`config.mk`:
```
export PLATFORM = asap7
export DESIGN_NAME = branch_resolve_ctrl
export DESIGN_NICKNAME = d
export VERILOG_FILES = /design/src/rtl/branch_resolve_ctrl.sv
export SDC_FILE = /design/constraint.sdc
export NUM_CORES = 1
export LEC_CHECK = 0
export ABC_AREA = 1
export BUFFER_PORTS_ARGS = -buffer_cell BUFx2_ASAP7_75t_R
export CAP_MARGIN = 10
export CORE_MARGIN = 3
export CORE_UTILIZATION = 55
export CORNER = WC
export DETAILED_ROUTE_END_ITERATION = 7
export PLACE_DENSITY = 0.75
export SLEW_MARGIN = 20
export SYNTH_ARGS = -nofsm -noshare
export SYNTH_HDL_FRONTEND = slang
export SYNTH_SLANG_ARGS = --single-unit
```
`constraint.sdc`:
```
# times in ps, capacitances in fF
create_clock -name clk -period 750 [get_ports clk]
set_input_delay 150 -clock clk [delete_from_list [all_inputs] [get_ports clk]]
set_output_delay 150 -clock clk [all_outputs]
set_load 1 [all_outputs]
```
`src/rtl/branch_resolve_ctrl.sv`:
```
// Branch resolution sequencer for the execute stage: evaluates RV32I branch
// conditions, redirects fetch on taken branches and holds a timed flush.
// Optional statistics counters are enabled by defining BRANCH_STATS_EN.
module branch_resolve_ctrl #(
    parameter int VAR_WIDTH    = 32,
    parameter int FLUSH_CYCLES = 2
`ifdef BRANCH_STATS_EN
    ,
    parameter int STAT_WIDTH   = 16
`endif
) (
    input  logic                 clk,
    input  logic                 rst_n,
    input  logic                 req_valid,
    output logic                 req_ready,
    input  logic [2:0]           req_func3,
    input  logic [VAR_WIDTH-1:0] req_rs1,
    input  logic [VAR_WIDTH-1:0] req_rs2,
    input  logic [VAR_WIDTH-1:0] req_pc,
    input  logic [12:0]          req_imm,
    input  logic                 kill,
    output logic                 redirect_valid,
    input  logic                 redirect_ready,
    output logic [VAR_WIDTH-1:0] redirect_pc,
    output logic                 flush,
    output logic                 busy,
    output logic                 resolve_valid,
    output logic                 resolve_taken,
    output logic                 resolve_illegal,
    output logic                 resolve_misaligned
`ifdef BRANCH_STATS_EN
    ,
    output logic [STAT_WIDTH-1:0] taken_count,
    output logic [STAT_WIDTH-1:0] nottaken_count
`endif
);

    typedef enum logic [2:0] {
        S_IDLE,
        S_EVAL,
        S_REDIRECT,
        S_FLUSH,
        S_DONE
    } state_t;

    localparam logic [3:0] FLUSH_INIT = 4'(FLUSH_CYCLES);

    state_t               state_q, state_d;
    logic [2:0]           func3_q;
    logic [VAR_WIDTH-1:0] rs1_q, rs2_q, pc_q;
    logic [12:0]          imm_q;
    logic                 taken_q, illegal_q, mis_q;
    logic [VAR_WIDTH-1:0] target_q;
    logic [3:0]           fcnt_q;

    logic                 eq, lt, ltu;
    logic                 cond_d, illegal_d, mis_d;
    logic [VAR_WIDTH-1:0] target_d;
    logic                 accept, redir_done;

    assign accept     = req_valid && req_ready;
    assign redir_done = (state_q == S_REDIRECT) && redirect_ready && !kill;

    // Condition evaluation and target computation on the latched operands
    always_comb begin
        eq        = (rs1_q == rs2_q);
        lt        = ($signed(rs1_q) < $signed(rs2_q));
        ltu       = (rs1_q < rs2_q);
        cond_d    = 1'b0;
        illegal_d = 1'b0;
        case (func3_q)
            3'b000:  cond_d = eq;
            3'b001:  cond_d = !eq;
            3'b100:  cond_d = lt;
            3'b101:  cond_d = !lt;
            3'b110:  cond_d = ltu;
            3'b111:  cond_d = !ltu;
            default: illegal_d = 1'b1;
        endcase
        target_d = pc_q + {{(VAR_WIDTH-13){imm_q[12]}}, imm_q};
        mis_d    = cond_d && (target_d[1:0] != 2'b00);
    end

    // State register
    always_ff @(posedge clk) begin
        if (!rst_n) state_q <= S_IDLE;
        else        state_q <= state_d;
    end

    // Next-state logic; kill aborts any in-flight branch
    always_comb begin
        state_d = state_q;
        unique case (state_q)
            S_IDLE: begin
                if (accept) state_d = S_EVAL;
            end
            S_EVAL: begin
                if (illegal_d || !cond_d || mis_d) state_d = S_DONE;
                else                               state_d = S_REDIRECT;
            end
            S_REDIRECT: begin
                if (redirect_ready) state_d = S_FLUSH;
            end
            S_FLUSH: begin
                if (fcnt_q <= 4'd1) state_d = S_DONE;
            end
            S_DONE: state_d = S_IDLE;
            default: state_d = S_IDLE;
        endcase
        if (kill && state_q != S_IDLE) state_d = S_IDLE;
    end

    // Output decode from the current state
    always_comb begin
        req_ready          = (state_q == S_IDLE) && !kill;
        busy               = (state_q != S_IDLE);
        redirect_valid     = (state_q == S_REDIRECT);
        redirect_pc        = target_q;
        flush              = (state_q == S_FLUSH);
        resolve_valid      = (state_q == S_DONE) && !kill;
        resolve_taken      = resolve_valid && taken_q;
        resolve_illegal    = resolve_valid && illegal_q;
        resolve_misaligned = resolve_valid && mis_q;
    end

    // Request capture at acceptance, result capture during evaluation
    always_ff @(posedge clk) begin
        if (!rst_n) begin
            func3_q   <= '0;
            rs1_q     <= '0;
            rs2_q     <= '0;
            pc_q      <= '0;
            imm_q     <= '0;
            taken_q   <= 1'b0;
            illegal_q <= 1'b0;
            mis_q     <= 1'b0;
            target_q  <= '0;
        end else if (accept) begin
            func3_q <= req_func3;
            rs1_q   <= req_rs1;
            rs2_q   <= req_rs2;
            pc_q    <= req_pc;
            imm_q   <= req_imm;
        end else if (state_q == S_EVAL) begin
            taken_q   <= cond_d && !illegal_d;
            illegal_q <= illegal_d;
            mis_q     <= mis_d && !illegal_d;
            target_q  <= target_d;
        end
    end

    // Flush hold counter, loaded when fetch takes the redirect
    always_ff @(posedge clk) begin
        if (!rst_n)                  fcnt_q <= '0;
        else if (redir_done)         fcnt_q <= FLUSH_INIT;
        else if (state_q == S_FLUSH) fcnt_q <= fcnt_q - 4'd1;
    end

`ifdef BRANCH_STATS_EN
    // Saturating taken / not-taken counters, one bump per resolution
    always_ff @(posedge clk) begin
        if (!rst_n) begin
            taken_count    <= '0;
            nottaken_count <= '0;
        end else if (resolve_valid) begin
            if (resolve_taken) begin
                if (taken_count != '1) taken_count <= taken_count + 1'b1;
            end else begin
                if (nottaken_count != '1) nottaken_count <= nottaken_count + 1'b1;
            end
        end
    end
`endif

endmodule

```
==> results.sh, run 1 <==
export IMPL_outcome="finished clean"
export IMPL_yosysTopAreaCell="DFFHQNx1"
export IMPL_root_buffer="BUFx4"
export IMPL_cts_tree="done"
export IMPL_critPathBufInv=1
export IMPL_yosysMostFrequentCell="OA21x2"
export IMPL_rsz0062_at_grt="no"
export IMPL_area_growth_pct=10.5
export IMPL_place_inst=1445
export IMPL_numPortBuffers=156
export IMPL_hold_buffers=0
export IMPL_postSynthAreaPerCell_sq_um=0.118
export IMPL_p_int_mw=0.602
export IMPL_grt_pass1_wl_um=4860
export IMPL_cts_setup_buffers=0
export IMPL_end_kind="flip-flop"
export IMPL_synth_common_cells="OA21x2 (200), INVx1 (187), DFFHQNx1 (154)"
export IMPL_grt_max_degree=65
export IMPL_grt_overflow=0
export IMPL_die_y_um=22.5
export IMPL_grt_use_total=0.0735
export IMPL_htree_levels=4
export IMPL_nets=1465
export IMPL_setup_tns_ps=0
export IMPL_cts_num_sinks=154
export IMPL_clkLatencyLatePin_ps=125
export IMPL_skew_ps=9.21
export IMPL_synth_flop_cell="DFFHQNx1"
export IMPL_die_x_um=22.5
export IMPL_final_antenna_net_count=0
export IMPL_whs_ps=60.0
export IMPL_nFillCells=1466
export IMPL_critPathKind="reg2reg"
export IMPL_worst_path_dominant_cell_family="simple AND/OR/NAND/NOR gates"
export IMPL_slew_viol_final=0
export IMPL_ys_warnings_count=1
export IMPL_max_clock_freq_mhz=1730
export IMPL_final_cells=1478
export IMPL_netlist_top_cells_area="DFFHQNx1 (30%), OA21x2 (14%), NAND2x1 (7.5%)"
export IMPL_pin_count=157
export IMPL_crit_arrival_ps=682
export IMPL_drt_iter0_markers=201
export IMPL_switchingPower_mw=0.322
export IMPL_final_core_util=0.620
export IMPL_drc=0
export IMPL_wire_per_inst_um=2.09
export IMPL_critPathMaxStageDelay_ps=108
export IMPL_clock_path_buffers=2
export IMPL_numCtsBuffers=17
export IMPL_die_area_sq_um=505
export IMPL_yosys_area_top_type_share=0.301
export IMPL_critical_path_slowest_cell="DFFHQNx1"
export IMPL_row_count=60
export IMPL_p_clk_frac=0.228
export IMPL_globalplace_congestion=0.565
export IMPL_netlist_instances=1259
export IMPL_hold_class="in2reg"
export IMPL_cp_cell_sequence="BUFx2, XOR2x2, AND2x2, AND2x2, NAND2x1, AND3x2, OAI21x1, AOI21x1, XNOR2x1, OA21x2"
export IMPL_ys_seq_area_frac=0.301
export IMPL_hold_viol=0
export IMPL_viasPerCell=6.76
export IMPL_vias=9997
export IMPL_insertedDiodeCount=0
export IMPL_worst_path_max_fanout=18
export IMPL_combPwrFrac=0.450
export IMPL_setup_viol=0
export IMPL_power_density_mw_per_mm2=5620
export IMPL_drt_total_wl_um=3090
export IMPL_drive_above_1_share=0.434
export IMPL_ir_drop_mv=3.43
export IMPL_postSynthRegisterBits=154
export IMPL_tightest_slew_ps=220
export IMPL_netlist_area_sq_um=149
export IMPL_fin_crit_sh=0.772
export IMPL_max_slew_margin_rel=0.313
export IMPL_crit_top_cell="AND2x2"
export IMPL_cap_viol_max_count=0
export IMPL_critPathRequiredTime_ps=853
export IMPL_p_leak_nw=2130
export IMPL_dp_final_hpwl_um=2450
export IMPL_sequentialPowerShare=0.321
export IMPL_synthesis_nets=1377
export IMPL_drt_pass1_iterations=4
export IMPL_finalCriticalPeriod_ps=579
export IMPL_clk_pin_slew_ps=25
export IMPL_crit_path_start_kind="flip-flop"
export IMPL_initial_utilization=0.561
export IMPL_grt_pass1_vias=9394
export IMPL_p_sw_frac=0.348
export IMPL_coreArea_sq_um=266
export IMPL_yosysUniqueCellTypes=30
export IMPL_async_flop_share=0
export IMPL_cts_resized=0
-- through the flow --
| step | area [sq um] | total power [mW] | worst slack (ps) |
|---|---|---|---|
| after floorplan | 149 | 0.673 | 259 |
| after global placement | 157 | 0.718 | 177 |
| after detailed placement | 158 | 0.722 | 173 |
| after CTS | 164 | 0.931 | 172 |
| after global routing | 165 | 0.963 | 151 |
| final | 165 | 0.927 | 171 |
-- flip-flops by register name, indices dropped and copies added (netlist names) --
signal       cells
illegal_q        1
taken_q          1
rs1_q           32
redirect_pc     32
state_q          3
imm_q           13
fcnt_q           4
func3_q          3
pc_q            32
rs2_q           32
mis_q            1
-- final timing paths --
kind / slack [ps] / to / start / depth (start not counted)
worst max-delay path: 171 / redirect_pc[26] / imm_q[12] / 10
worst min-delay path: 60 / rs1_q[17] / req_rs1[17] / 3
worst max register to register: 171 / redirect_pc[26] / imm_q[12] / 10
worst min register to register: 92 / rs1_q[18] / rs1_q[18] / 1
-- routing by layer --
| layer | track usage | wire, um | vias up |
|---|---|---|---|
| M1 | - | - | 4164 |
| M6 | 0 | 0 | 0 |
| M7 | 0 | 0 | - |
| M2 | 0.155 | 1170 | 5277 |
| M5 | 0.0289 | 182 | 2 |
| M3 | 0.137 | 1380 | 448 |
| M4 | 0.0390 | 360 | 106 |
-- logic make-up (layout without fill, tap and decap cells) --
group | count (synthesis) | after routing | share of synthesized area
AOI/OAI and AO/OA | 425 | 425 | 0.309
and+or+nand+nor | 295 | 295 | 0.178
buffers and inverters | 286 | 385 | 0.105
DFF | 154 | 154 | 0.301
xor gates and xnor gates | 97 | 97 | 0.105
adders and majority gates | 2 | 2 | 0.00225
-- tightest hold or removal path, stage by stage --
cell and delay [ps]:
BUFx2 24, OAI21x1 17, AOI21x1 13
-- final cells by class --
class                           count  area [sq um]  area share
Clock buffer                       23          5.67      0.0344
Clock inverter                      7         0.919     0.00557
Inverter                          187          8.24      0.0500
Multi-Input combinational cell    819          88.5       0.537
Sequential cell                   154          44.9       0.272
Tap cell                          120          3.50      0.0212
Timing Repair Buffer              168          13.0      0.0790
-- layout by cell type, fill, tap and decap left out, types with 2 or more instances in the layout --
master | netlist | layout
OR3x1 | 2 | 2
AO21x1 | 25 | 25
BUFx3 | 4 | 3
NAND2x1 | 127 | 127
AND2x2 | 47 | 47
NAND2x2 | 2 | 2
OA21x2 | 200 | 200
INVx6 | 0 | 3
BUFx10 | 0 | 19
INVx3 | 0 | 2
BUFx6f | 0 | 4
AND3x1 | 12 | 12
OA211x2 | 42 | 42
INVx1 | 187 | 185
NOR2x1 | 93 | 93
XOR2x2 | 48 | 48
BUFx2 | 94 | 157
DFFHQNx1 | 154 | 154
BUFx24 | 0 | 5
XNOR2x1 | 3 | 3
OAI21x1 | 61 | 61
AOI21x1 | 94 | 94
NOR2x2 | 2 | 2
NAND3x1 | 7 | 7
XNOR2x2 | 45 | 45
-- power groups by stage --
stage	registers (mW)	logic (mW)	clock network, mW
finish	0.298	0.417	0.211
CTS	0.298	0.419	0.213
global route	0.301	0.443	0.220
detailed placement	0.305	0.418	0
global placement	0.305	0.413	0
floorplan	0.300	0.373	0
(Power assumes the default switching activity.)
==> run 2: changes to the inputs <==
==> constraint.sdc (replaced) <==
# times in ps, capacitances in fF
create_clock -name clk -period 580 [get_ports clk]
set_input_delay 116 -clock clk [delete_from_list [all_inputs] [get_ports clk]]
set_output_delay 116 -clock clk [all_outputs]
set_load 1 [all_outputs]
==> results.sh, run 2 (synthesized netlist as in run 1, its figures left out) <==
export IMPL_hold_start="req_rs1[18]"
export IMPL_final_cells=1483
export IMPL_grt_pass1_wl_um=4810
export IMPL_drt_total_wl_um=3100
export IMPL_multi_input_area_sq_um=88.5
export IMPL_vias=10000
export IMPL_top_usage_layer="M2"
export IMPL_clkLatencyLatePin_ps=126
export IMPL_pin_count=157
export IMPL_reg2reg_depth=12
export IMPL_cts_setup_buffers=0
export IMPL_numPortBuffers=156
export IMPL_setup_viol=0
export IMPL_finalCriticalPeriod_ps=529
export IMPL_die_x_um=22.5
export IMPL_hold_class="in2reg"
export IMPL_slew_viol_final=0
export IMPL_outcome="finished clean"
export IMPL_grt_pass1_vias=9511
export IMPL_skew_ps=8.72
export IMPL_nFillCells=1454
export IMPL_final_cell_mix="OA21x2 (200), INVx1 (185), BUFx2 (160)"
export IMPL_row_count=60
export IMPL_holdPathEnd="rs1_q[18]"
export IMPL_drive_above_1_share=0.436
export IMPL_clock_path_buffers=2
export IMPL_clk_pin_slew_ps=26
export IMPL_cts_resized=0
export IMPL_drt_iter0_markers=257
export IMPL_crit_path_start_kind="flip-flop"
export IMPL_power_density_mw_per_mm2=7220
export IMPL_tightest_slew_ps=205
export IMPL_die_area_sq_um=505
export IMPL_insertedDiodeCount=0
export IMPL_hold_buffers=0
export IMPL_htree_levels=4
export IMPL_power_mw=1.19
export IMPL_grt_overflow=0
export IMPL_fin_crit_sh=0.912
export IMPL_nets=1468
export IMPL_viasPerCell=6.77
export IMPL_max_clock_freq_mhz=1890
export IMPL_die_y_um=22.5
export IMPL_cts_tree="done"
export IMPL_place_inst=1447
export IMPL_crit_arrival_ps=632
export IMPL_drc=0
export IMPL_critPathRequiredTime_ps=683
export IMPL_global_route_usage_m2=0.154
export IMPL_worst_path_max_fanout=4
export IMPL_ir_drop_mv=3.24
export IMPL_setup_tns_ps=0
export IMPL_grt_use_total=0.0735
export IMPL_drt_pass1_iterations=4
export IMPL_grt_max_degree=68
export IMPL_p_leak_nw=2140
export IMPL_area_growth_pct=10.8
export IMPL_min_path_cells=3
export IMPL_root_buffer="BUFx4"
export IMPL_final_antenna_net_count=0
export IMPL_cap_viol_max_count=0
export IMPL_use_m3=0.139
export IMPL_rsz0062_at_grt="no"
export IMPL_layout_commonest_cell="OA21x2"
export IMPL_regArea_sq_um=44.9
export IMPL_timing_rr_end="redirect_pc[26]"
export IMPL_r2r_slack_ps=51
export IMPL_initial_utilization=0.561
export IMPL_hold_viol=0
export IMPL_coreArea_sq_um=266
export IMPL_cp_startpoint="pc_q[0]"
export IMPL_dp_final_hpwl_um=2450
export IMPL_end_kind="flip-flop"
export IMPL_wire_per_inst_um=2.09
export IMPL_max_slew_margin_rel=0.358
export IMPL_numCtsBuffers=17
export IMPL_cts_num_sinks=154
export IMPL_critPathKind="reg2reg"
export IMPL_use_m4=0.0361
export IMPL_r2r_start="pc_q[0]"
export IMPL_globalplace_congestion=0.552
==> run 2: layer usage <==
metal | vias to the layer above | part of all wire | wire length (um)
M7 | - | 0 | 0
M6 | 0 | 0 | 0
M5 | 0 | 0.061 | 188
M4 | 112 | 0.11 | 326
M3 | 408 | 0.45 | 1400
M2 | 5345 | 0.38 | 1180
M1 | 4173 | - | -
==> run 2: report_power, final <==
| part | total (mW) | internal (mW) | switching [mW] | leakage, nW |
|---|---|---|---|---|
| clock | 0.265 | 0.161 | 0.104 | 126 |
| sequential | 0.384 | 0.341 | 0.0426 | 415 |
| combinational | 0.543 | 0.269 | 0.273 | 1600 |
==> run 2: through the flow <==
stage / util / worst slack, ps / cell area (sq um) / hold slack (ps)
global route: 0.621 / 29.3 / 165 / 15.9
finish: 0.621 / 51.0 / 165 / 23.9
detailed placement: 0.594 / 50.6 / 158 / 90.0
floorplan: - / 89.5 / 149 / 86.3
CTS: 0.618 / 48.9 / 164 / 19.4
global placement: 0.594 / 60.2 / 158 / 90.3
==> run 2: cell type report <==
type                       count  share of cell area
clock buffer                  24              0.0328
tap                          120              0.0212
timing repair buffer         171              0.0824
sequential                   154               0.272
clock inverter                 8             0.00583
inverter                     187              0.0499
multi-input combinational    819               0.536
==> run 2: worst max-delay path by stage <==
stage / endpoint / slack (ps) / depth (start not counted)
2_1_floorplan: redirect_pc[26] / 89 / 10
3_3_place_gp: redirect_pc[25] / 60 / 12
3_5_place_dp: redirect_pc[25] / 51 / 12
4_1_cts: redirect_pc[25] / 49 / 12
5_1_grt: redirect_pc[25] / 29 / 13
6_report: redirect_pc[26] / 51 / 12
==> run 2: worst max-delay path, stage by stage, from the launching register on <==
cell	delay (ps)
DFFHQNx1	104
NOR2x1	39
FAx1	38
INVx1	31
NAND2x1	27
AOI21x1	33
NAND3x1	41
AOI21x1	28
OAI21x1	27
OAI21x1	25
AOI21x1	39
XNOR2x1	40
OA21x2	34
